This run uses the IHP SG13G2 PDK with a modified .lib file. The gates' delay, capacitance and power values were changed, so the results differ from those of the original IHP SG13G2. The other PDK files (.lef, .gds, wire RC) are unchanged.

**config.mk**
```make
export PLATFORM = ihp-sg13g2
export DESIGN_NAME = cache_arbiter_flat
export DESIGN_NICKNAME = d
export VERILOG_FILES = /design/src/rtl/cache_arbiter_if.sv /design/src/rtl/cache_arbiter.sv /design/src/flat_wrapper.sv
export SDC_FILE = /design/constraint.sdc
export NUM_CORES = 1
export LEC_CHECK = 0
export BUFFER_PORTS_ARGS = -buffer_cell sg13g2_buf_2
export CAP_MARGIN = 20
export CORE_UTILIZATION = 48
export DETAILED_ROUTE_END_ITERATION = 12
export GPL_TIMING_DRIVEN = 0
export LIB_FILES = /design/modified/sg13g2_stdcell_typ_1p20V_25C.lib
export PLACE_DENSITY = 0.82
export SLEW_MARGIN = 10
export SYNTH_ARGS = -nofsm -noshare
export SYNTH_HDL_FRONTEND = slang
export SYNTH_SLANG_ARGS = --single-unit
```
**constraint.sdc**
```tcl
create_clock -name clk -period 1.7 [get_ports clk]
set_input_delay 0.255 -clock clk [delete_from_list [all_inputs] [get_ports clk]]
set_output_delay 0.255 -clock clk [all_outputs]
set_load 0.03 [all_outputs]
```
**src/rtl/cache_arbiter_if.sv**
```systemverilog
// Purpose : bundles the cache-side (two clients) and memory-side handshake
//           signals of the cache arbiter.
// Modports: slave  - the arbiter's view (receives client/bus inputs, drives
//                    grants, response beats and the memory request)
//           master - the environment's view (caches and memory model)
// Cache side : cache_reqcyc/cache_req/cache_reqtag/cache_respack in,
//              cache_reqack/cache_respcyc/cache_resp/cache_resptag out.
// Memory side: bus_reqack/bus_respcyc/bus_resp/bus_resptag in,
//              bus_reqcyc/bus_req/bus_reqtag/bus_respack out.
interface cache_arbiter_if #(
    parameter int unsigned WORDSIZE = 64,
    parameter int unsigned TAGWIDTH = 13
);
    logic [1:0]            cache_reqcyc;
    logic [2*WORDSIZE-1:0] cache_req;
    logic [2*TAGWIDTH-1:0] cache_reqtag;
    logic [1:0]            cache_reqack;
    logic [1:0]            cache_respcyc;
    logic [WORDSIZE-1:0]   cache_resp;
    logic [TAGWIDTH-1:0]   cache_resptag;
    logic [1:0]            cache_respack;

    logic                  bus_reqcyc;
    logic [WORDSIZE-1:0]   bus_req;
    logic [TAGWIDTH-1:0]   bus_reqtag;
    logic                  bus_reqack;
    logic                  bus_respcyc;
    logic [WORDSIZE-1:0]   bus_resp;
    logic [TAGWIDTH-1:0]   bus_resptag;
    logic                  bus_respack;

    modport slave (
        input  cache_reqcyc, cache_req, cache_reqtag, cache_respack,
        input  bus_reqack, bus_respcyc, bus_resp, bus_resptag,
        output cache_reqack, cache_respcyc, cache_resp, cache_resptag,
        output bus_reqcyc, bus_req, bus_reqtag, bus_respack
    );

    modport master (
        output cache_reqcyc, cache_req, cache_reqtag, cache_respack,
        output bus_reqack, bus_respcyc, bus_resp, bus_resptag,
        input  cache_reqack, cache_respcyc, cache_resp, cache_resptag,
        input  bus_reqcyc, bus_req, bus_reqtag, bus_respack
    );
endinterface

```
**src/rtl/cache_arbiter.sv**
```systemverilog
// Purpose : round-robin arbiter sharing one memory bus between an I-cache
//           (client 0) and a D-cache (client 1). One line fill of BEATS
//           response beats is in flight at a time; beats are forwarded to
//           the granted client one cycle after they appear on the bus.
// Ports   : clk     - clock
//           reset   - asynchronous active-low reset
//           cif     - cache_arbiter_if.slave, all client and memory handshakes
//           err_tag - sticky tag-mismatch flag (only with ARB_TAGCHECK_EN)
// Options : define ARB_TAGCHECK_EN to drop (but still ack) beats whose tag
//           differs from the granted request tag and flag them on err_tag.
module cache_arbiter #(
    parameter int unsigned WORDSIZE = 64,
    parameter int unsigned TAGWIDTH = 13,
    parameter int unsigned BEATS    = 8
) (
    input  logic           clk,
    input  logic           reset,
`ifdef ARB_TAGCHECK_EN
    output logic           err_tag,
`endif
    cache_arbiter_if.slave cif
);

    localparam int unsigned CNT_W = 3;

    typedef enum logic [1:0] {
        IDLE = 2'd0,
        REQ  = 2'd1,
        XFER = 2'd2
    } state_e;

    state_e                state_q, state_d;
    logic                  grant_q, grant_d;
    logic                  last_q, last_d;
    logic [WORDSIZE-1:0]   req_q, req_d;
    logic [TAGWIDTH-1:0]   tag_q, tag_d;
    logic [CNT_W-1:0]      cnt_q, cnt_d;

    logic [1:0]            reqack_q, reqack_d;
    logic [1:0]            respcyc_q, respcyc_d;
    logic [WORDSIZE-1:0]   resp_q, resp_d;
    logic [TAGWIDTH-1:0]   resptag_q, resptag_d;
    logic                  bus_reqcyc_q, bus_reqcyc_d;
    logic                  bus_respack_q, bus_respack_d;

    logic                  any_req;
    logic                  pick;
    logic                  beat;
    logic                  tag_ok;
    logic                  fwd;
    logic                  last_beat;

    // Round robin: on contention the client not granted last time wins.
    assign any_req   = |cif.cache_reqcyc;
    assign pick      = (&cif.cache_reqcyc) ? ~last_q : cif.cache_reqcyc[1];

    // Bus beats only count while a fill is outstanding.
    assign beat      = cif.bus_respcyc && (state_q != IDLE);

`ifdef ARB_TAGCHECK_EN
    assign tag_ok    = (cif.bus_resptag == tag_q);
`else
    assign tag_ok    = 1'b1;
`endif

    assign fwd       = beat && tag_ok;
    assign last_beat = fwd && (cnt_q == CNT_W'(BEATS - 1));

    // State register.
    always_ff @(posedge clk or negedge reset) begin
        if (!reset) begin
            state_q <= IDLE;
        end else begin
            state_q <= state_d;
        end
    end

    // Next-state logic.
    always_comb begin
        state_d = state_q;
        case (state_q)
            IDLE: begin
                if (any_req) state_d = REQ;
            end
            REQ: begin
                if (last_beat)           state_d = IDLE;
                else if (cif.bus_reqack) state_d = XFER;
            end
            XFER: begin
                if (last_beat) state_d = IDLE;
            end
            default: state_d = IDLE;
        endcase
    end

`ifdef ARB_TAGCHECK_EN
    logic err_q, err_d;
`endif

    // Output / datapath next values; every output is registered.
    always_comb begin
        grant_d       = grant_q;
        last_d        = last_q;
        req_d         = req_q;
        tag_d         = tag_q;
        cnt_d         = cnt_q;
        reqack_d      = 2'b00;
        respcyc_d     = 2'b00;
        resp_d        = resp_q;
        resptag_d     = resptag_q;
        bus_reqcyc_d  = 1'b0;
        bus_respack_d = 1'b0;
`ifdef ARB_TAGCHECK_EN
        err_d         = err_q;
`endif

        case (state_q)
            IDLE: begin
                if (any_req) begin
                    grant_d      = pick;
                    last_d       = pick;
                    req_d        = pick ? cif.cache_req[2*WORDSIZE-1:WORDSIZE]
                                        : cif.cache_req[WORDSIZE-1:0];
                    tag_d        = pick ? cif.cache_reqtag[2*TAGWIDTH-1:TAGWIDTH]
                                        : cif.cache_reqtag[TAGWIDTH-1:0];
                    reqack_d     = pick ? 2'b10 : 2'b01;
                    bus_reqcyc_d = 1'b1;
                end
            end
            REQ: begin
                // Hold the request until memory accepts it.
                bus_reqcyc_d = !cif.bus_reqack && !last_beat;
            end
            default: ;
        endcase

        // Every beat in a fill is acked; only matching beats go to the client.
        if (beat) begin
            bus_respack_d = 1'b1;
        end
        if (fwd) begin
            respcyc_d = grant_q ? 2'b10 : 2'b01;
            resp_d    = cif.bus_resp;
            resptag_d = cif.bus_resptag;
            cnt_d     = last_beat ? '0 : cnt_q + CNT_W'(1);
        end
`ifdef ARB_TAGCHECK_EN
        if (beat && !tag_ok) begin
            err_d = 1'b1;
        end
`endif
    end

    // Datapath and output registers.
    always_ff @(posedge clk or negedge reset) begin
        if (!reset) begin
            grant_q       <= 1'b0;
            last_q        <= 1'b1;
            req_q         <= '0;
            tag_q         <= '0;
            cnt_q         <= '0;
            reqack_q      <= 2'b00;
            respcyc_q     <= 2'b00;
            resp_q        <= '0;
            resptag_q     <= '0;
            bus_reqcyc_q  <= 1'b0;
            bus_respack_q <= 1'b0;
        end else begin
            grant_q       <= grant_d;
            last_q        <= last_d;
            req_q         <= req_d;
            tag_q         <= tag_d;
            cnt_q         <= cnt_d;
            reqack_q      <= reqack_d;
            respcyc_q     <= respcyc_d;
            resp_q        <= resp_d;
            resptag_q     <= resptag_d;
            bus_reqcyc_q  <= bus_reqcyc_d;
            bus_respack_q <= bus_respack_d;
        end
    end

`ifdef ARB_TAGCHECK_EN
    // Sticky tag-mismatch flag.
    always_ff @(posedge clk or negedge reset) begin
        if (!reset) begin
            err_q <= 1'b0;
        end else begin
            err_q <= err_d;
        end
    end

    assign err_tag = err_q;
`endif

    assign cif.cache_reqack  = reqack_q;
    assign cif.cache_respcyc = respcyc_q;
    assign cif.cache_resp    = resp_q;
    assign cif.cache_resptag = resptag_q;
    assign cif.bus_reqcyc    = bus_reqcyc_q;
    assign cif.bus_req       = req_q;
    assign cif.bus_reqtag    = tag_q;
    assign cif.bus_respack   = bus_respack_q;

endmodule

```
**src/flat_wrapper.sv**
```systemverilog
// flat-port wrapper written by rule: the top's interface ports become plain ports
module cache_arbiter_flat 
#(
    parameter int unsigned WORDSIZE = 64,
    parameter int unsigned TAGWIDTH = 13,
    parameter int unsigned BEATS    = 8
)
  (clk, reset, cif_cache_reqcyc, cif_cache_req, cif_cache_reqtag, cif_cache_respack, cif_bus_reqack, cif_bus_respcyc, cif_bus_resp, cif_bus_resptag, cif_cache_reqack, cif_cache_respcyc, cif_cache_resp, cif_cache_resptag, cif_bus_reqcyc, cif_bus_req, cif_bus_reqtag, cif_bus_respack);
  cache_arbiter_if #(.WORDSIZE(WORDSIZE), .TAGWIDTH(TAGWIDTH)) cif_i ();
  input  logic clk;
  input  logic reset;
  input wire logic [$bits(cif_i.cache_reqcyc)-1:0] cif_cache_reqcyc;
  input wire logic [$bits(cif_i.cache_req)-1:0] cif_cache_req;
  input wire logic [$bits(cif_i.cache_reqtag)-1:0] cif_cache_reqtag;
  input wire logic [$bits(cif_i.cache_respack)-1:0] cif_cache_respack;
  input wire logic [$bits(cif_i.bus_reqack)-1:0] cif_bus_reqack;
  input wire logic [$bits(cif_i.bus_respcyc)-1:0] cif_bus_respcyc;
  input wire logic [$bits(cif_i.bus_resp)-1:0] cif_bus_resp;
  input wire logic [$bits(cif_i.bus_resptag)-1:0] cif_bus_resptag;
  output wire logic [$bits(cif_i.cache_reqack)-1:0] cif_cache_reqack;
  output wire logic [$bits(cif_i.cache_respcyc)-1:0] cif_cache_respcyc;
  output wire logic [$bits(cif_i.cache_resp)-1:0] cif_cache_resp;
  output wire logic [$bits(cif_i.cache_resptag)-1:0] cif_cache_resptag;
  output wire logic [$bits(cif_i.bus_reqcyc)-1:0] cif_bus_reqcyc;
  output wire logic [$bits(cif_i.bus_req)-1:0] cif_bus_req;
  output wire logic [$bits(cif_i.bus_reqtag)-1:0] cif_bus_reqtag;
  output wire logic [$bits(cif_i.bus_respack)-1:0] cif_bus_respack;
  assign cif_i.cache_reqcyc = cif_cache_reqcyc;
  assign cif_i.cache_req = cif_cache_req;
  assign cif_i.cache_reqtag = cif_cache_reqtag;
  assign cif_i.cache_respack = cif_cache_respack;
  assign cif_i.bus_reqack = cif_bus_reqack;
  assign cif_i.bus_respcyc = cif_bus_respcyc;
  assign cif_i.bus_resp = cif_bus_resp;
  assign cif_i.bus_resptag = cif_bus_resptag;
  assign cif_cache_reqack = cif_i.cache_reqack;
  assign cif_cache_respcyc = cif_i.cache_respcyc;
  assign cif_cache_resp = cif_i.cache_resp;
  assign cif_cache_resptag = cif_i.cache_resptag;
  assign cif_bus_reqcyc = cif_i.bus_reqcyc;
  assign cif_bus_req = cif_i.bus_req;
  assign cif_bus_reqtag = cif_i.bus_reqtag;
  assign cif_bus_respack = cif_i.bus_respack;
  cache_arbiter #(.WORDSIZE(WORDSIZE), .TAGWIDTH(TAGWIDTH), .BEATS(BEATS)) u_core (.clk(clk), .reset(reset), .cif(cif_i));
endmodule
```
**ihp-sg13g2_excerpts/config.mk**
```make
# Excerpt of ihp-sg13g2/config.mk
# A value set with ?= is a default, which the design's own settings replace.
export DONT_USE_CELLS += \
sg13g2_lgcp_1 \
sg13g2_sighold \
sg13g2_slgcp_1 \
sg13g2_dfrbp_2
export CORE_MARGIN ?= 17.5
export PLACE_DENSITY ?= 0.65
export MIN_ROUTING_LAYER    ?= Metal2
export MAX_ROUTING_LAYER    ?= Metal5
```
**ihp-sg13g2_excerpts/tech.lef**
```lef
# Excerpt of ihp-sg13g2/lef/sg13g2_tech.lef
LAYER Metal1
  TYPE ROUTING ;
  DIRECTION HORIZONTAL ;
  PITCH 0.42 ;
  WIDTH 0.16 ;
END Metal1
LAYER Metal2
  TYPE ROUTING ;
  DIRECTION VERTICAL ;
  PITCH 0.48 ;
  WIDTH 0.20 ;
END Metal2
LAYER Metal3
  TYPE ROUTING ;
  DIRECTION HORIZONTAL ;
  PITCH 0.42 ;
  WIDTH 0.20 ;
END Metal3
LAYER Metal4
  TYPE ROUTING ;
  DIRECTION VERTICAL ;
  PITCH 0.48 ;
  WIDTH 0.20 ;
END Metal4
LAYER Metal5
  TYPE ROUTING ;
  DIRECTION HORIZONTAL ;
  PITCH 0.42 ;
  WIDTH 0.20 ;
END Metal5
# Excerpt of ihp-sg13g2/lef/sg13g2_stdcell.lef
SITE CoreSite
  CLASS CORE ;
  SIZE 0.48 BY 3.78 ;
END CoreSite
```
**ihp-sg13g2_excerpts/setRC.tcl**
```tcl
# Excerpt of ihp-sg13g2/setRC.tcl
# kohm/um and pF/um, for estimates until the routed wires are extracted.
set_layer_rc -layer Metal2 -resistance 2.53519E-03 -capacitance 1.69121E-04
set_layer_rc -layer Metal3 -resistance 1.54329E-03 -capacitance 1.82832E-04
set_layer_rc -layer Metal4 -resistance 6.31424E-04 -capacitance 1.66454E-04
set_layer_rc -layer Metal5 -resistance 6.84051E-04 -capacitance 8.57431E-05
set_wire_rc -signal -resistance 2.07259E-03 -capacitance 1.73072E-04
set_wire_rc -clock -resistance 2.48603E-03 -capacitance 1.44812E-04
```
**ihp-sg13g2_excerpts/modified/cells.lib**
```liberty
/* Modified .lib (not the original IHP SG13G2 values) */
/* An excerpt, not the whole library; the values are the modified ones that the flow read. It holds,
   for a selection of cell families, the type with the most instances after synthesis of the first
   run. It also covers part of the worst setup path after synthesis of the first run. Some of that
   path's arcs have their delay table, with only the index points near the path's slews and loads.
   Where several tables fit an arc's edges, the slowest sets its delay; tables that set no delay on
   this path are left out. The other tables are samples, cut to their first index points. Other
   cells, attributes and tables are omitted. */
/* /design/modified/sg13g2_stdcell_typ_1p20V_25C.lib (modified) */
library (sg13g2_stdcell_typ_1p20V_25C) {
  delay_model : table_lookup;
  capacitive_load_unit (1,pf);
  leakage_power_unit : "1pW";
  time_unit : "1ns";
  voltage_unit : "1V";
  nom_voltage : 1.2;
  power_lut_template (POWER_7x7ds1) {
    variable_1 : input_transition_time;
    variable_2 : total_output_net_capacitance;
  }
  lu_table_template (TIMING_DELAY_7x7ds1) {
    variable_1 : input_net_transition;
    variable_2 : total_output_net_capacitance;
  }
  power_lut_template (passive_POWER_7x1ds1) {
    variable_1 : input_transition_time;
  }
  cell (sg13g2_a21o_1) {
    area : 12.7008;
    cell_leakage_power : 250.108;
    pin (X) {
      direction : "output";
      function : "((A1*A2)+B1)";
      timing () {
        related_pin : "A1";
        timing_sense : positive_unate;
        timing_type : combinational;
        cell_rise (TIMING_DELAY_7x7ds1) {
          index_1 ("0.0186, 0.0966");
          index_2 ("0.001, 0.0234, 0.039");
          values ( \
            "0.0597688, 0.11208, 0.14465", \
            "0.0863158, 0.13872, 0.171274" \
          );
        }
      }
    }
    pin (A1) {
      direction : "input";
      capacitance : 0.00266323;
      rise_capacitance : 0.00265578;
      fall_capacitance : 0.00267069;
    }
    pin (A2) {
      direction : "input";
      capacitance : 0.00275119;
      rise_capacitance : 0.00279436;
      fall_capacitance : 0.00270801;
    }
    pin (B1) {
      direction : "input";
      capacitance : 0.002579;
      rise_capacitance : 0.00264204;
      fall_capacitance : 0.00251596;
    }
  }
  cell (sg13g2_and2_1) {
    area : 9.072;
    cell_leakage_power : 227.056;
    pin (X) {
      direction : "output";
      function : "(A*B)";
      timing () {
        related_pin : "A";
        timing_sense : positive_unate;
        timing_type : combinational;
        cell_rise (TIMING_DELAY_7x7ds1) {
          index_1 ("0.0186, 0.0966");
          index_2 ("0.001, 0.0234");
          values ( \
            "0.0643086, 0.13103", \
            "0.0955326, 0.163198" \
          );
        }
      }
    }
    pin (A) {
      direction : "input";
      capacitance : 0.00246628;
      rise_capacitance : 0.00246804;
      fall_capacitance : 0.00246452;
    }
    pin (B) {
      direction : "input";
      capacitance : 0.00246004;
      rise_capacitance : 0.00251181;
      fall_capacitance : 0.00240826;
    }
  }
  cell (sg13g2_buf_16) {
    area : 45.36;
    pin (X) {
      direction : "output";
      function : "A";
      timing () {
        related_pin : "A";
        timing_sense : positive_unate;
        timing_type : combinational;
        cell_rise (TIMING_DELAY_7x7ds1) {
          index_1 ("0.0186, 0.0966, 0.174");
          index_2 ("0.001, 0.3744, 0.624");
          values ( \
            "0.0733202, 0.170224, 0.227944", \
            "0.122629, 0.221097, 0.278695", \
            "0.154614, 0.255722, 0.313065" \
          );
        }
      }
    }
    pin (A) {
      direction : "input";
      capacitance : 0.0167089;
      rise_capacitance : 0.0169891;
      fall_capacitance : 0.0164287;
    }
  }
  cell (sg13g2_buf_2) {
    area : 9.072;
    cell_leakage_power : 388.506;
    pin (X) {
      direction : "output";
      function : "A";
    }
    pin (A) {
      direction : "input";
      capacitance : 0.00256687;
      rise_capacitance : 0.00260974;
      fall_capacitance : 0.00252401;
    }
  }
  cell (sg13g2_buf_8) {
    area : 23.5872;
    pin (X) {
      direction : "output";
      function : "A";
      timing () {
        related_pin : "A";
        timing_sense : positive_unate;
        timing_type : combinational;
        cell_rise (TIMING_DELAY_7x7ds1) {
          index_1 ("0.0186, 0.0966");
          index_2 ("0.001, 0.1872");
          values ( \
            "0.0731902, 0.168611", \
            "0.122719, 0.21968" \
          );
        }
      }
    }
    pin (A) {
      direction : "input";
      capacitance : 0.00839446;
      rise_capacitance : 0.00853467;
      fall_capacitance : 0.00825427;
    }
  }
  cell (sg13g2_dfrbpq_1) {
    area : 48.9888;
    cell_leakage_power : 1199.71;
    pin (Q) {
      direction : "output";
      function : "IQ";
      timing () {
        related_pin : "CLK";
        timing_sense : non_unate;
        timing_type : rising_edge;
        cell_rise (TIMING_DELAY_7x7ds1) {
          index_1 ("0.0186, 0.0966");
          index_2 ("0.001, 0.0234");
          values ( \
            "0.193827, 0.274729", \
            "0.240415, 0.32203" \
          );
        }
      }
    }
    pin (CLK) {
      direction : "input";
      capacitance : 0.00312974;
      rise_capacitance : 0.00335537;
      fall_capacitance : 0.0028665;
      internal_power () {
        rise_power (passive_POWER_7x1ds1) {
          index_1 ("0.0186, 0.0966, 0.174");
          values ( \
            "0.0208785, 0.0201483, 0.0201982" \
          );
        }
      }
    }
    pin (D) {
      direction : "input";
      capacitance : 0.00160417;
      rise_capacitance : 0.00159277;
      fall_capacitance : 0.00161558;
    }
    pin (RESET_B) {
      direction : "input";
      capacitance : 0.00574793;
      rise_capacitance : 0.00575915;
      fall_capacitance : 0.00573857;
    }
    ff (IQ,IQN) {
      clear : "RESET_B'";
      clocked_on : "CLK";
      next_state : "D";
    }
  }
  cell (sg13g2_inv_1) {
    area : 5.4432;
    cell_leakage_power : 82.5342;
    pin (Y) {
      direction : "output";
      function : "!(A)";
    }
    pin (A) {
      direction : "input";
      capacitance : 0.00275275;
      rise_capacitance : 0.00280243;
      fall_capacitance : 0.00270308;
    }
  }
  cell (sg13g2_inv_2) {
    area : 7.2576;
    pin (Y) {
      direction : "output";
      function : "!(A)";
      timing () {
        related_pin : "A";
        timing_sense : negative_unate;
        timing_type : combinational;
        cell_rise (TIMING_DELAY_7x7ds1) {
          index_1 ("0.0186, 0.0966");
          index_2 ("0.001, 0.0468, 0.078");
          values ( \
            "0.0189547, 0.0893602, 0.135202", \
            "0.0356833, 0.134319, 0.181999" \
          );
        }
      }
    }
    pin (A) {
      direction : "input";
      capacitance : 0.00544788;
      rise_capacitance : 0.00554534;
      fall_capacitance : 0.00535042;
    }
  }
  cell (sg13g2_mux2_1) {
    area : 18.144;
    cell_leakage_power : 379.362;
    pin (X) {
      direction : "output";
      function : "(!S*A0)+(S*A1)";
      timing () {
        related_pin : "S";
        timing_sense : negative_unate;
        timing_type : combinational;
        when : "(A0 * !A1)";
        cell_fall (TIMING_DELAY_7x7ds1) {
          index_1 ("0.0186, 0.0966");
          index_2 ("0.001, 0.0234, 0.039");
          values ( \
            "0.119202, 0.176028, 0.207097", \
            "0.147913, 0.204677, 0.235852" \
          );
        }
      }
      internal_power () {
        related_pin : "S";
        rise_power (POWER_7x7ds1) {
          index_1 ("0.0186, 0.0966, 0.174");
          index_2 ("0.001, 0.0234, 0.039");
          values ( \
            "0.0119813, 0.0124837, 0.01252", \
            "0.0118608, 0.0123377, 0.0124148", \
            "0.0118196, 0.012203, 0.0122844" \
          );
        }
      }
    }
    pin (A0) {
      direction : "input";
      capacitance : 0.00325324;
      rise_capacitance : 0.00330292;
      fall_capacitance : 0.00320355;
    }
    pin (A1) {
      direction : "input";
      capacitance : 0.00337499;
      rise_capacitance : 0.00342447;
      fall_capacitance : 0.00332551;
    }
    pin (S) {
      direction : "input";
      capacitance : 0.00590886;
      rise_capacitance : 0.00596301;
      fall_capacitance : 0.00585472;
    }
  }
  cell (sg13g2_nand2_2) {
    area : 10.8864;
    pin (Y) {
      direction : "output";
      function : "!(A*B)";
      timing () {
        related_pin : "B";
        timing_sense : negative_unate;
        timing_type : combinational;
        cell_fall (TIMING_DELAY_7x7ds1) {
          index_1 ("0.0186, 0.0966");
          index_2 ("0.001, 0.0468");
          values ( \
            "0.0419248, 0.166481", \
            "0.0716944, 0.212691" \
          );
        }
      }
    }
    pin (A) {
      direction : "input";
      capacitance : 0.00637445;
      rise_capacitance : 0.00648001;
      fall_capacitance : 0.00626889;
    }
    pin (B) {
      direction : "input";
      capacitance : 0.00651297;
      rise_capacitance : 0.00678563;
      fall_capacitance : 0.0062403;
    }
  }
  cell (sg13g2_nand4_1) {
    area : 10.8864;
    cell_leakage_power : 190.469;
    pin (Y) {
      direction : "output";
      function : "!(A*B*C*D)";
      internal_power () {
        related_pin : "D";
        rise_power (POWER_7x7ds1) {
          index_1 ("0.0186, 0.0966");
          index_2 ("0.001, 0.0234, 0.039");
          values ( \
            "0.00432489, 0.00425542, 0.00425047", \
            "0.00395022, 0.00410126, 0.00400677" \
          );
        }
      }
    }
    pin (A) {
      direction : "input";
      capacitance : 0.00327297;
      rise_capacitance : 0.00330882;
      fall_capacitance : 0.00323712;
    }
    pin (B) {
      direction : "input";
      capacitance : 0.00343179;
      rise_capacitance : 0.00354196;
      fall_capacitance : 0.00332161;
    }
    pin (C) {
      direction : "input";
      capacitance : 0.00345314;
      rise_capacitance : 0.0035778;
      fall_capacitance : 0.00332848;
    }
    pin (D) {
      direction : "input";
      capacitance : 0.00341925;
      rise_capacitance : 0.00355825;
      fall_capacitance : 0.00328026;
    }
  }
  cell (sg13g2_nor2_1) {
    area : 7.2576;
    cell_leakage_power : 186.578;
    pin (Y) {
      direction : "output";
      function : "!(A+B)";
      timing () {
        related_pin : "A";
        timing_sense : negative_unate;
        timing_type : combinational;
        cell_rise (TIMING_DELAY_7x7ds1) {
          index_1 ("0.0186, 0.0966");
          index_2 ("0.001, 0.0234, 0.039");
          values ( \
            "0.049918, 0.205771, 0.312608", \
            "0.0780766, 0.242808, 0.350004" \
          );
        }
      }
    }
    pin (A) {
      direction : "input";
      capacitance : 0.00255417;
      rise_capacitance : 0.00253023;
      fall_capacitance : 0.00257811;
    }
    pin (B) {
      direction : "input";
      capacitance : 0.00245201;
      rise_capacitance : 0.00251393;
      fall_capacitance : 0.00239009;
    }
  }
  cell (sg13g2_o21ai_1) {
    area : 9.072;
    cell_leakage_power : 200.091;
    pin (Y) {
      direction : "output";
      function : "!((A1+A2)*B1)";
      timing () {
        related_pin : "A1";
        timing_sense : negative_unate;
        timing_type : combinational;
        cell_rise (TIMING_DELAY_7x7ds1) {
          index_1 ("0.0186, 0.0966, 0.174");
          index_2 ("0.001, 0.0234");
          values ( \
            "0.0815466, 0.272825", \
            "0.116325, 0.312359", \
            "0.138938, 0.346193" \
          );
        }
      }
    }
    pin (A1) {
      direction : "input";
      capacitance : 0.0034727;
      rise_capacitance : 0.00356811;
      fall_capacitance : 0.00337729;
    }
    pin (A2) {
      direction : "input";
      capacitance : 0.00344082;
      rise_capacitance : 0.00363337;
      fall_capacitance : 0.00324827;
    }
    pin (B1) {
      direction : "input";
      capacitance : 0.00330592;
      rise_capacitance : 0.00339861;
      fall_capacitance : 0.00321323;
    }
  }
  cell (sg13g2_or2_1) {
    area : 9.072;
    cell_leakage_power : 150.512;
    pin (X) {
      direction : "output";
      function : "(A+B)";
      timing () {
        related_pin : "A";
        timing_sense : positive_unate;
        timing_type : combinational;
        cell_rise (TIMING_DELAY_7x7ds1) {
          index_1 ("0.0186, 0.0966, 0.174");
          index_2 ("0.001, 0.0234");
          values ( \
            "0.055803, 0.121118", \
            "0.0925951, 0.158428", \
            "0.116322, 0.183015" \
          );
        }
      }
    }
    pin (A) {
      direction : "input";
      capacitance : 0.00199969;
      rise_capacitance : 0.00199203;
      fall_capacitance : 0.00200733;
    }
    pin (B) {
      direction : "input";
      capacitance : 0.00186067;
      rise_capacitance : 0.00190266;
      fall_capacitance : 0.00181867;
    }
  }
  cell (sg13g2_xnor2_1) {
    area : 14.5152;
    cell_leakage_power : 262.935;
    pin (Y) {
      direction : "output";
      function : "!(A^B)";
      timing () {
        related_pin : "A";
        timing_sense : non_unate;
        timing_type : combinational;
        cell_rise (TIMING_DELAY_7x7ds1) {
          index_1 ("0.0186, 0.0966");
          index_2 ("0.001, 0.0234, 0.039");
          values ( \
            "0.0723468, 0.247932, 0.367542", \
            "0.108977, 0.290715, 0.410809" \
          );
        }
      }
    }
    pin (A) {
      direction : "input";
      capacitance : 0.00640884;
      rise_capacitance : 0.00644668;
      fall_capacitance : 0.006371;
    }
    pin (B) {
      direction : "input";
      capacitance : 0.00580067;
      rise_capacitance : 0.00582496;
      fall_capacitance : 0.00577639;
    }
  }
}
```
(results with the modified .lib)
The excerpt's cells in the synthesized netlist of the first run:

Instances and area
* dfrbpq_1: number 167, area 8181.1 um^2
* nand4_1: number 154, area 1676.5 um^2
* mux2_1: number 78, area 1415.2 um^2
* o21ai_1: number 77, area 698.5 um^2
* buf_2: number 28, area 254.0 um^2
* buf_8: number 15, area 353.8 um^2
* xnor2_1: number 3, area 43.5 um^2
* and2_1: number 3, area 27.2 um^2
* nor2_1: number 3, area 21.8 um^2
* inv_1: number 3, area 16.3 um^2
* buf_16: number 2, area 90.7 um^2
* a21o_1: number 2, area 25.4 um^2
* nand2_2: number 2, area 21.8 um^2
* or2_1: number 1, area 9.1 um^2
* inv_2: number 1, area 7.3 um^2
* other types (12): number 123, area 1119.4 um^2
* total: number 662, area 13961.8 um^2

Cell delays on the worst setup path before layout of the first run:

OpenSTA, ideal clock, no wires.

* path kind: flip-flop to flip-flop
* clock arrival at the launching flip-flop: 0.0000 ns

Arc by arc
* dfrbpq_1: timing arc CLK -> Q, transitions rise -> rise, input slew 0.0000 ns, load capacitance 0.0161 pF, arc delay 0.2372 ns
* or2_1: timing arc A -> X, transitions rise -> rise, input slew 0.0932 ns, load capacitance 0.0085 pF, arc delay 0.1131 ns
* buf_8: timing arc A -> X, transitions rise -> rise, input slew 0.0464 ns, load capacitance 0.0255 pF, arc delay 0.1035 ns
* nand2_2: timing arc B -> Y, transitions rise -> fall, input slew 0.0359 ns, load capacitance 0.0135 pF, arc delay 0.0836 ns
* inv_2: timing arc A -> Y, transitions fall -> rise, input slew 0.0660 ns, load capacitance 0.0085 pF, arc delay 0.0435 ns
* buf_8: timing arc A -> X, transitions rise -> rise, input slew 0.0355 ns, load capacitance 0.0682 pF, arc delay 0.1185 ns
* buf_16: timing arc A -> X, transitions rise -> rise, input slew 0.0622 ns, load capacitance 0.0707 pF, arc delay 0.1191 ns
* buf_16: timing arc A -> X, transitions rise -> rise, input slew 0.0435 ns, load capacitance 0.0518 pF, arc delay 0.1023 ns
* mux2_1: timing arc S -> X, transitions rise -> fall, input slew 0.0365 ns, load capacitance 0.0016 pF, arc delay 0.1274 ns

* data arrival time: 1.0481 ns
* required time: 1.5496 ns
* slack: 0.5015 ns

(results with the modified .lib)
==> metrics.md, run 1 <==
| Metric | Value |
|---|---|
| Per-cell via count in the routed design | approximately 6.7 |
| Starting Density | 49.40% |
| First-pass GRT wire length | 76280 um |
| GP Congestion | 0.6140 |
| Routed wl Metal3 | 24590 um |
| Part of the power in the clock network | 20.2% |
| Post-Syn Area | around 14000 sq um |
| DRC violation count after routing | 0 |
| Number of max-fanout violations in the final report | 1 |
| Count of routing violations after the opening detailed-route iteration | 827 |
| Total global routing overflow | 0 |
| Total power | 32230 uW |
| Routed Metal4 length | between 3000 and 4000 um |
| TritonCTS buffer count | between 40 and 50 |
| Final-stage net count | 1565 |
| Status | complete, but fails checks |
| Length of routed wiring on Metal2 | between 20000 and 30000 um |
| Setup clock skew after layout | 20.82 ps |
| Hold Worst Slack | 4.272 ps |
| Number of buffers between clock root and the deepest sink | 3 |
| Post-placement setup slack | -838.2 ps |
| Cell area power density | 1464 nW/um^2 |
| CTS clock-pin slew for the worst setup and hold paths | about 40 ps |
| Vias | a little under 9000 |
| Die width | 205.6 um |
| Clk sink count | 167 |
| Fin crit period | 1637 ps |
| Switching Share | 21.89% |
| Max-cap violations | 0 |
| Data arrival at the endpoint of the critical path | ~2000 ps |
| Net count of the mapped netlist | approximately 900 |
| Setup-violating endpoint count in the final report | 0 |
| Number of global-route vias before repair | approximately 9000 |
| Average cell area after synthesis | roughly 21 sq um |
| Final HPWL DP | 35910 um |
| Most frequent cells in the layout | 431 x sg13g2_buf_2, 164 x sg13g2_dfrbpq_1, 154 x sg13g2_nand4_1, 114 x sg13g2_dlygate4sd3_1, 105 x sg13g2_buf_1 |
| Cell row count | 44 |
| Kind of start point of the critical path | register |
| Deepest level of the CTS H-tree | 5 |
| Die Footprint | 42250 sq um |
| Highest achievable clock rate | 610.7 MHz |
| Sequential share of power | between 40% and 50% |
| Failing checks | max-fanout violations |
| Number of antenna repair diodes | 0 |
| Instance count of the mapped netlist | 662 |
| Leakage | roughly 1.1 uW |
| Worst setup EP type | register |
| Count of state elements after synthesis | 167 |
| Largest net degree at the start of global routing | 17 |
| Fraction of layout instances using a drive strength above 1 | between 40% and 50% |
| Relative max-transition margin | a little under nine tenths |
| CTS tree | done |
| Most common library cell in the layout ignoring fill and taps | sg13g2_buf_2 |
| Worst Tran Pin Value | 373.0 ps |
| Syn. warnings | 1 |
| Number of input and output port buffers inserted | 394 |
| Latest clock arrival within the worst-skew pair | 520 ps |
| Worst setup margin | 62.63 ps |
| Largest fanout of any net on the critical path | 8 |
| Ratio of final minimum period to clock period | 96.32% |
| I/O Pins | 399 |
| Power Internal | between 20000 and 30000 uW |
| Root cell of the clock tree | sg13g2_buf_8 |
| Area added between synthesis and finish | 57.64% |
| Psw | 7054 uW |
| Number of iterations in the first detailed-routing pass | 5 |
| Residual antenna-violating net count after detailed routing | 0 |
| Average wire per cell in the routed design | 40.47 um |
| Final-report hold violation count | 0 |
| Y dimension of the die | approximately 210 um |
| Overall routing resource usage | between 10% and 20% |
| Cell area reported after detailed placement | approximately 18000 sq um |
| Min-delay worst type | input pin to register |
| Share of power burned in combinational logic | 30.7% |
| Final wirelength | 53870 um |
| Peak ir drop on the vdd network | 18290 uV |
| Area inside the core boundary | 28260 sq um |
| Data required time of the critical path | 2070 ps |
| Tapcell Cnt | 0 |
| Antenna violations before repair | 0 |
| Category of the critical setup timing path | register to register |
| Number of different library cells in the post-synthesis netlist | 27 |
| Count of final max-slew check failures | 0 |
| Post-route cell area | about 22000 sq um |
| Post-synthesis sequential area ratio | 58.60% |
[critical path: stages, from the launching register on]
cell and delay, ps:
sg13g2_dfrbpq_2 250, sg13g2_or2_1 100, sg13g2_buf_8 100, sg13g2_buf_8 120, sg13g2_nand2_2 80, sg13g2_inv_2 40
sg13g2_buf_8 130, sg13g2_buf_8 120, sg13g2_buf_1 330, sg13g2_mux2_1 220
[power by group through the flow]
stage	registers (uW)	logic (uW)	clock network, uW
6_report	15800	9890	6500
5_1_grt	15900	10300	6670
4_1_cts	15700	9510	6420
3_5_place_dp	15800	8870	0
3_3_place_gp	15800	8370	0
2_1_floorplan	17300	3530	0
[sequential cells by signal, indices dropped and copies added (netlist names)]
signal                    cells
u_core.cif.bus_respack        1
u_core.cnt_q                  3
u_core.state_q                2
u_core.last_q                 1
u_core.cif.cache_resptag     13
u_core.cif.bus_req           64
u_core.grant_q                1
u_core.cif.cache_reqack       2
u_core.cif.cache_resp        64
u_core.cif.cache_respcyc      2
u_core.cif.bus_reqtag        13
u_core.cif.bus_reqcyc         1
[layer usage]
| metal | track usage, % | part of all wire [%] | up-vias |
|---|---|---|---|
| Metal1 | - | - | 3983 |
| Metal2 | 39.33 | 47 | 4405 |
| Metal3 | 26.12 | 46 | 551 |
| Metal4 | 1.556 | 7.2 | 11 |
| Metal5 | 0 | 0.12 | - |
[cell type report]
type	count	area [sq um]
Fill cell	1009	6252
Buffer	79	1031
Timing Repair Buffer	613	6401
Multi-Input combinational cell	412	4761
Clock buffer	56	1606
Inverter	4	23.59
Sequential cell	167	8187
[final timing paths]
path,startpoint,depth (start not counted),end,slack (ps)
min reg2reg,u_core.cif.bus_reqtag[12],2,u_core.cif.bus_reqtag[12],350
max in group asynchronous,reset,6,u_core.cif.cache_resp[3],110
min,cif_cache_req[97],3,u_core.cif.bus_req[33],4
max reg2reg,u_core.state_q[0],9,u_core.cif.cache_resp[0],60
max,u_core.state_q[0],9,u_core.cif.cache_resp[0],60
min in group asynchronous,reset,3,u_core.cif.cache_resptag[0],570
[stage by stage]
step	instances	TNS (ps)	utilization, %
6_report	1331	0	77.88
2_1_floorplan	662	0	-
4_1_cts	1326	0	77.27
3_3_place_gp	1056	-302230	62.05
5_1_grt	1331	-4.428	77.88
3_5_place_dp	1160	-70600	64.72
[synthesized netlist by cell type]
master,n,share of area (%)
sg13g2_a21o_1,2,0.18
sg13g2_a221oi_1,1,0.10
sg13g2_a22oi_1,1,0.078
sg13g2_and2_1,3,0.19
sg13g2_and3_2,1,0.091
sg13g2_buf_1,27,1.4
sg13g2_buf_16,2,0.65
sg13g2_buf_2,28,1.8
sg13g2_buf_4,7,0.73
sg13g2_buf_8,15,2.5
sg13g2_dfrbpq_1,167,59
sg13g2_inv_1,3,0.12
sg13g2_inv_2,1,0.052
sg13g2_mux2_1,78,10
sg13g2_nand2_1,2,0.10
sg13g2_nand2_2,2,0.16
sg13g2_nand2b_1,1,0.065
sg13g2_nand2b_2,1,0.10
sg13g2_nand3_1,78,5.1
sg13g2_nand4_1,154,12
sg13g2_nor2_1,3,0.16
sg13g2_nor2_2,1,0.078
sg13g2_nor2b_1,2,0.13
sg13g2_nor3_1,1,0.065
sg13g2_o21ai_1,77,5.0
sg13g2_or2_1,1,0.065
sg13g2_xnor2_1,3,0.31
[logic make-up (layout without fill, tap and decap cells)]
group | Yosys count | in the layout | share of synthesized area (%)
buf+inv | 83 | 752 | 7.303
xor+xnor | 3 | 3 | 0.3119
compound gates | 81 | 81 | 5.367
flops | 167 | 167 | 58.60
simple gates | 250 | 250 | 18.28
mux | 78 | 78 | 10.14
[what timing repair did]
| action | CTS | global route |
|---|---|---|
| resized for setup | 35 | 21 |
| endpoints found under the hold margin | 99 | 4 |
| hold buffers | 109 | 5 |
| endpoints found under the setup margin | 145 | 95 |
| setup buffers | 1 | 0 |
| cloned | 0 | 0 |
| pin swaps | 5 | 4 |
Note: power is estimated with default switching activity, not from simulation.
==> run 2, diff against run 1 <==
Settings changed: ABC_AREA set to 1, CORE_UTILIZATION 48 to 46.
(results with the modified .lib)
==> run 2 against run 1 <==
  * The flow still finishes with violations (max-fanout violations)
  * Worst hold slack about the same
  * Clock skew down 0.69 ps
  * Sequential power barely moved
  * Register-to-register slack about the same
  * Global-route usage shrank 0.40 points
  * Critical path type unchanged
==> metrics.md, run 2 <==
| Metric | Value |
|---|---|
| Status | complete, but fails checks |
| Failing checks | max-fanout violations |
| Top flip-flop cell by instance count after synthesis | sg13g2_dfrbpq_1 |
| Largest fanout of any net on the critical path | 8 (unchanged) |
| Residual antenna-violating net count after detailed routing | 0 (unchanged) |
| Post-route setup TNS | 0 ps (unchanged) |
| Net count of the mapped netlist | 796 (-12%) |
| Post-Syn Area | 12300 sq um (-12%) |
| Worst flop-to-flop path startpoint | u_core.state_q[0] |
| Category of the critical setup timing path | register to register |
| Fin crit period | 1651 ps (+13.25 ps) |
| Tapcell Cnt | 0 (unchanged) |
| Number of global-route vias before repair | 8102 (-10%) |
| Cell area power density | 1403 nW/um^2 (-4.2%) |
| Antenna violations before repair | 0 (unchanged) |
| Latest clock arrival within the worst-skew pair | 510 ps (about the same) |
| Area added between synthesis and finish | 77.42% |
| Relative max-transition margin | 84.47% (-0.65 points) |
| Syn. warnings | 1 (unchanged) |
| Max-cap violations | 0 (unchanged) |
| Post-placement setup slack | -674.7 ps (+163.5 ps) |
| Number of max-fanout violations in the final report | 1 (unchanged) |
| Final-stage net count | 1530 (-2.2%) |
| Most frequent cells in the layout | 416 x sg13g2_buf_2, 221 x sg13g2_dlygate4sd3_1, 166 x sg13g2_dfrbpq_1, 93 x sg13g2_inv_1 |
| Number of buffers between clock root and the deepest sink | 3 (unchanged) |
| Largest net degree at the start of global routing | 17 (unchanged) |
| Register-to-register setup slack | 50 ps (about the same) |
| Number of antenna repair diodes | 0 (unchanged) |
| Hold Path Sink | u_core.cif.bus_req[18] |
| Count of state elements after synthesis | 167 (unchanged) |
| Kind of start point of the critical path | register |
| Area share of the largest cell type after synthesis | 66.51% (+7.9 points) |
| I/O Pins | 399 (unchanged) |
| Worst r2r path cells | 12 (+3) |
| Commonest cells in the synthesized netlist | 167 x sg13g2_dfrbpq_1, 93 x sg13g2_inv_1, 77 x sg13g2_a22oi_1, 77 x sg13g2_mux2_1, 76 x sg13g2_o21ai_1 |
| Leakage | 0.9969 uW (-11%) |
| Number of different library cells in the post-synthesis netlist | 20 (-26%) |
| Worst hold path depth | 3 (unchanged) |
| Deepest level of the CTS H-tree | 5 (unchanged) |
| Length of routed wiring on Metal2 | 23800 um (-6.0%) |
| Instance count of the mapped netlist | 557 (-16%) |
| Final wirelength | 49750 um (-7.7%) |
| Most frequent cell after synthesis | sg13g2_dfrbpq_1 |
| Worst setup margin | 49.38 ps (-13.25 ps) |
| Data required time of the critical path | 2000 ps (-70 ps) |
| Final-report hold violation count | 0 (unchanged) |
| Min-delay worst type | input pin to register |
| Data arrival at the endpoint of the critical path | 1950 ps (-60 ps) |
| Setup clock skew after layout | 20.13 ps (-0.6899 ps) |
| GP Congestion | 0.6290 (+2.4%) |
| DRC violation count after routing | 0 (unchanged) |
| Count of final max-slew check failures | 0 (unchanged) |
| Worst Setup SP | u_core.state_q[0] |
| Post-synthesis sequential area ratio | 66.51% (+7.9 points) |
| Worst Tran Pin Value | 389.3 ps (+16.29 ps) |
| Per-cell via count in the routed design | 6.150 (-8.5%) |
| TritonCTS buffer count | 49 (unchanged) |
| Peak ir drop on the vdd network | 23840 uV (+30%) |
| Routed Metal4 length | 4857 um (+25%) |
| Number of input and output port buffers inserted | 396 (+0.51%) |
| Root cell of the clock tree | sg13g2_buf_8 |
| Ratio of final minimum period to clock period | 97.10% (+0.78 points) |
| Most common library cell in the layout ignoring fill and taps | sg13g2_buf_2 |
| Final HPWL DP | 28540 um (-21%) |
| Post-route cell area | 21830 sq um (-0.82%) |
| Total global routing overflow | 0 (unchanged) |
| Cell area reported after detailed placement | 16360 sq um (-11%) |
| Y dimension of the die | 198.5 um (-3.4%) |
| CTS clock-pin slew for the worst setup and hold paths | 40 ps (about the same) |
| Setup-violating endpoint count in the final report | 0 (unchanged) |
| Starting Density | 47.49% (-1.9 points) |
| Cell row count | 42 (-4.5%) |
| Overall routing resource usage | 15.97% (-0.40 points) |
| Filler cells | 718 (-29%) |
| Worst setup EP type | register |
| Routed wl Metal3 | 20970 um (-15%) |
| Hold Worst Slack | 4.462 ps (+0.1902 ps) |
| First-pass GRT wire length | 68770 um (-9.8%) |
| Die width | 198.5 um (-3.4%) |
| Number of iterations in the first detailed-routing pass | 7 (+2) |
| RR Endpoint | u_core.cif.bus_req[54] |
| Count of routing violations after the opening detailed-route iteration | 798 (-3.5%) |
| Die Footprint | 39420 sq um (-6.7%) |
| Fraction of layout instances using a drive strength above 1 | 38.73% (-1.7 points) |
| Vias | 7971 (-11%) |
| Setup repair after global routing missed its margin | yes |
| Area inside the core boundary | 25910 sq um (-8.3%) |
| Highest achievable clock rate | 605.8 MHz (-0.80%) |
| Cell type contributing the most total cell area after synthesis | sg13g2_dfrbpq_1 |
| Average cell area after synthesis | 22.09 sq um (+4.7%) |
| Source of the worst hold timing path | cif_cache_req[82] |
| Average wire per cell in the routed design | 38.39 um (-5.2%) |
| CTS tree | done |
| Dominant cells by area after synthesis | sg13g2_dfrbpq_1 67%, sg13g2_mux2_1 11%, sg13g2_a22oi_1 6.8% |
| Clk sink count | 167 (unchanged) |
[run 2: cell types whose count changed after synthesis, moves of 3 or more]
cell            change
sg13g2_nor2_1       +5
sg13g2_nand4_1    -154
sg13g2_inv_1       +90
sg13g2_buf_8       -10
sg13g2_a22oi_1     +76
sg13g2_and2_1       -3
sg13g2_buf_2       -12
sg13g2_a21oi_1     +10
sg13g2_nand3_1     -77
sg13g2_buf_1       -19
sg13g2_nand2_1      +3
[run 2: worst max path at each step]
stage,endpoint,cells past startpoint
2_1_floorplan,u_core.cif.bus_req[55],10
3_3_place_gp,u_core.cif.cache_resptag[0],1
3_5_place_dp,u_core.cif.bus_req[59],13
4_1_cts,u_core.cif.bus_req[59],11
5_1_grt,u_core.cif.bus_reqtag[11],11
6_report,u_core.cif.bus_req[54],12
[run 2: logic make-up after synthesis]
| group | after synthesis | synth area share, % |
|---|---|---|
| DFF | 167 | 66.51 |
| AOI/OAI and AO/OA | 163 | 13.13 |
| buffers and inverters | 129 | 7.493 |
| muxes | 77 | 11.36 |
| and+or+nand+nor | 19 | 1.269 |
| xor gates and xnor gates | 2 | 0.2360 |
[run 2: power by group]
part	total, uW	switching [uW]	internal (uW)
Sequential	15800	800	15000
Combinational	8440	4050	4390
Clock	6430	1410	5020
Total	30600	6260	24400
[run 2: cell type report]
class                           count  area [sq um]  share of cell area (%)
Buffer                             35         426.4                   1.953
Clock buffer                       56          1606                   7.356
Inverter                           94         513.5                   2.352
Multi-Input combinational cell    261          3201                   14.66
Sequential cell                   167          8183                   37.49
Timing Repair Buffer              683          7900                   36.19
[run 2: stage by stage]
step / total power (uW) / utilization, % / cells
after floorplan: 19650 / - / 557
after global placement: 22650 / 61.35 / 953
after detailed placement: 22920 / 63.14 / 1017
after CTS: 29910 / 83.48 / 1290
after global routing: 31210 / 84.25 / 1296
final: 30640 / 84.25 / 1296
[run 2: critical path, cell delays in order, from the launching register on]
cell and delay (ps):
sg13g2_dfrbpq_2 240, sg13g2_nor2_1 80, sg13g2_nand2_1 80, sg13g2_buf_4 120, sg13g2_buf_16 110, sg13g2_nor2_2 80
sg13g2_buf_8 130, sg13g2_buf_8 100, sg13g2_buf_8 110, sg13g2_buf_8 110, sg13g2_buf_8 110, sg13g2_a22oi_1 50
sg13g2_o21ai_1 100
[run 2: repair_timing]
action	4_1_cts	5_1_grt
gates cloned	0	0
gates resized for setup	29	16
setup endpoints to repair	83	52
endpoints found under the hold margin	156	5
setup buffers	1	1
hold buffers	216	5
pin swaps	0	6
[run 2: layer usage]
metal | global-route usage (%) | share of wire [%] | vias to the layer above
Metal3 | 23.93 | 42 | 583
Metal4 | 2.491 | 9.8 | 14
Metal1 | - | - | 3535
Metal2 | 39.34 | 48 | 3839
Metal5 | 0 | 0.23 | -
==> run 3, diff against run 2 <==
Settings changed: SETUP_SLACK_MARGIN set to 0.1.
(results with the modified .lib)
==> run 3 against run 2 <==
  * The flow still finishes with violations (max-fanout violations)
  * Total power grew 1.5%
  * Maximum frequency grew 0.38%
  * First-iteration DRC count shrank 2.8%
  * Register-to-register slack is essentially flat
  * Clock skew shrank 7.1 ps
==> metrics.md, run 3 (synthesis gave the netlist of run 2 again) <==
| Metric | Value |
|---|---|
| Number of max-fanout violations in the final report | 1 (unchanged) |
| Kind of start point of the critical path | register |
| Cell row count | 42 (unchanged) |
| CTS clock-pin slew for the worst setup and hold paths | 40 ps (about the same) |
| Root cell of the clock tree | sg13g2_buf_8 |
| Data required time of the critical path | 1970 ps (-30 ps) |
| Starting Density | 47.49% (unchanged) |
| Y dimension of the die | 198.5 um (unchanged) |
| Ratio of final minimum period to clock period | 96.73% (-0.37 points) |
| Setup repair after global routing missed its margin | yes |
| Final wirelength | 51910 um (+4.3%) |
| Power Internal | 24670 uW (+1.2%) |
| CP Cell Sequence | nor2_2, nand2_2, buf_8, buf_16, inv_8, nand2_2, buf_8, buf_16, buf_16, buf_16, o21ai_1 |
| Relative max-transition margin | 83.86% (-0.61 points) |
| Slowest cell delay on critical path | 240 ps (about the same) |
| Share of power burned in combinational logic | 28.5% (+1.0 points) |
| CTS tree | done |
| First-pass GRT wire length | 68410 um (-0.52%) |
| GP Congestion | 0.6290 (unchanged) |
| Failing checks | max-fanout violations |
| Worst flop-to-flop path startpoint | u_core.state_q[0] |
| Average wire per cell in the routed design | 39.66 um (+3.3%) |
| Count of routing violations after the opening detailed-route iteration | 776 (-2.8%) |
| Clk sink count | 167 (unchanged) |
| Sequential share of power | 50.8% (-0.7 points) |
| Final-stage net count | 1543 (+0.85%) |
| DRC violation count after routing | 0 (unchanged) |
| Final HPWL DP | 28540 um (unchanged) |
| Length of routed wiring on Metal2 | 25080 um (+5.4%) |
| Min-delay worst type | input pin to register |
| Post-placement setup slack | -674.7 ps (unchanged) |
| Status | complete, but fails checks |
| Number of buffers between clock root and the deepest sink | 3 (unchanged) |
| Residual antenna-violating net count after detailed routing | 0 (unchanged) |
| TritonCTS buffer count | 49 (unchanged) |
| Deepest level of the CTS H-tree | 5 (unchanged) |
| Worst Setup SP | u_core.state_q[0] |
| Cell type of the slowest stage on the worst timing path | sg13g2_dfrbpq_2 |
| Routed Metal4 length | 4868 um (+0.23%) |
| Overall routing resource usage | 15.88% (-0.089 points) |
| RR Endpoint | u_core.cif.bus_reqtag[9] |
| Data arrival at the endpoint of the critical path | 1920 ps (-30 ps) |
| Tapcell Cnt | 0 (unchanged) |
| Total global routing overflow | 0 (unchanged) |
| Setup clock skew after layout | 13.04 ps (-7.095 ps) |
| Number of placed instances with taps included | 1017 (unchanged) |
| Most common library cell in the layout ignoring fill and taps | sg13g2_buf_2 |
| Worst setup margin | 55.66 ps (+6.278 ps) |
| Max-cap violations | 0 (unchanged) |
| Register-to-register setup slack | 60 ps (about the same) |
| Worst setup endpoint | u_core.cif.bus_reqtag[9] |
| Latest clock arrival within the worst-skew pair | 510 ps (about the same) |
| Worst Tran Pin Value | 404.6 ps (+15.27 ps) |
| Number of global-route vias before repair | 8007 (-1.2%) |
| Number of input and output port buffers inserted | 396 (unchanged) |
| Worst r2r path cells | 11 (-1) |
| Final-report hold violation count | 0 (unchanged) |
| Die width | 198.5 um (unchanged) |
| Vias | 8137 (+2.1%) |
| Fraction of layout instances using a drive strength above 1 | 38.81% (+0.074 points) |
| I/O Pins | 399 (unchanged) |
| Fin crit period | 1644 ps (-6.278 ps) |
| Most frequent cells in the layout | 418 x sg13g2_buf_2, 227 x sg13g2_dlygate4sd3_1, 165 x sg13g2_dfrbpq_1, 93 x sg13g2_inv_1 |
| Per-cell via count in the routed design | 6.216 (+1.1%) |
| Routed wl Metal3 | 21810 um (+4.0%) |
| Leakage | 0.9961 uW (about the same) |
| Largest fanout of any net on the critical path | 8 (unchanged) |
| Filler cells | 678 (-5.6%) |
| Worst setup EP type | register |
| Setup-violating endpoint count in the final report | 0 (unchanged) |
| Category of the critical setup timing path | register to register |
| Area added between synthesis and finish | 80.39% |
| Count of final max-slew check failures | 0 (unchanged) |
| Largest net degree at the start of global routing | 17 (unchanged) |
| Psw | 6444 uW (+2.9%) |
| Die Footprint | 39420 sq um (unchanged) |
| Highest achievable clock rate | 608.1 MHz (+0.38%) |
| Cell area power density | 1402 nW/um^2 (-0.12%) |
| Hold Worst Slack | 17.11 ps (+12.65 ps) |
| Peak ir drop on the vdd network | 34450 uV (+44%) |
| Post-route non-filler standard cell count | 1309 (+1.0%) |
| Source of the worst hold timing path | cif_cache_req[10] |
| Cell mode on critical path | sg13g2_buf_16 |
| Post-route cell area | 22190 sq um (+1.7%) |
| Cell area reported after detailed placement | 16360 sq um (unchanged) |
| Number of antenna repair diodes | 0 (unchanged) |
| Switching Share | 20.71% (+0.28 points) |
| Area inside the core boundary | 25910 sq um (unchanged) |
| Number of iterations in the first detailed-routing pass | 4 (-3) |
| Antenna violations before repair | 0 (unchanged) |
| Part of the power in the clock network | 20.7% (-0.3 points) |
## run 3: cell count changes in the layout (fill, tap and decap cells not counted), moves of 2 or more
cell | previous run | this run
sg13g2_buf_16 | 17 | 23
sg13g2_dlygate4sd3_1 | 221 | 227
sg13g2_buf_4 | 17 | 12
sg13g2_buf_1 | 55 | 59
sg13g2_buf_2 | 416 | 418
## run 3: worst min-delay path by stage
stage / cells past startpoint / to
2_1_floorplan: 1 / u_core.cif.cache_respcyc[0]
3_3_place_gp: 2 / u_core.cif.bus_reqtag[12]
3_5_place_dp: 2 / u_core.cif.bus_reqtag[12]
4_1_cts: 3 / u_core.cif.bus_req[59]
5_1_grt: 3 / u_core.cif.bus_req[37]
6_report: 3 / u_core.cif.bus_req[10]
## run 3: final cells by class
type	count	area (sq um)	share of cell area [%]
Sequential cell	167	8185	36.88
Timing Repair Buffer	696	8174	36.83
Multi-Input combinational cell	261	3208	14.45
Clock buffer	56	1606	7.235
Inverter	94	524.4	2.363
Buffer	35	497.1	2.240
## run 3: what timing repair did
| action | in CTS | in global routing |
|---|---|---|
| hold endpoints to repair | 156 | 10 |
| hold buffers | 216 | 11 |
| pin swaps | 3 | 8 |
| gates resized for setup | 41 | 25 |
| setup endpoints to repair | 130 | 94 |
| setup buffers | 2 | 7 |
## run 3: power groups by stage
stage	logic [uW]	registers, uW	clock network [uW]
2_1_floorplan	2360	17300	0
3_3_place_gp	6910	15700	0
3_5_place_dp	7240	15700	0
4_1_cts	8090	15600	6370
5_1_grt	9150	15900	6620
6_report	8870	15800	6440
## run 3: critical path: cells and delay by family, from the launching register on
| kind | cells | cell delay (ps) |
|---|---|---|
| compound gates | 1 | 210 |
| buf+inv | 7 | 720 |
| flops | 1 | 240 |
| simple gates | 3 | 250 |
## run 3: metal layers
layer | share of wire [%] | track usage (%) | up-vias
Metal3 | 42 | 23.94 | 591
Metal5 | 0.30 | 0 | -
Metal2 | 48 | 39.55 | 3952
Metal4 | 9.4 | 1.863 | 26
Metal1 | - | - | 3568
## run 3: per-stage QoR
stage	setup TNS (ps)	total power [uW]	util (%)
finish	0	31110	85.66
global route	-92.79	31650	85.66
CTS	0	30060	83.91
detailed placement	-32520	22920	63.14
global placement	-297040	22650	61.35
floorplan	0	19650	-
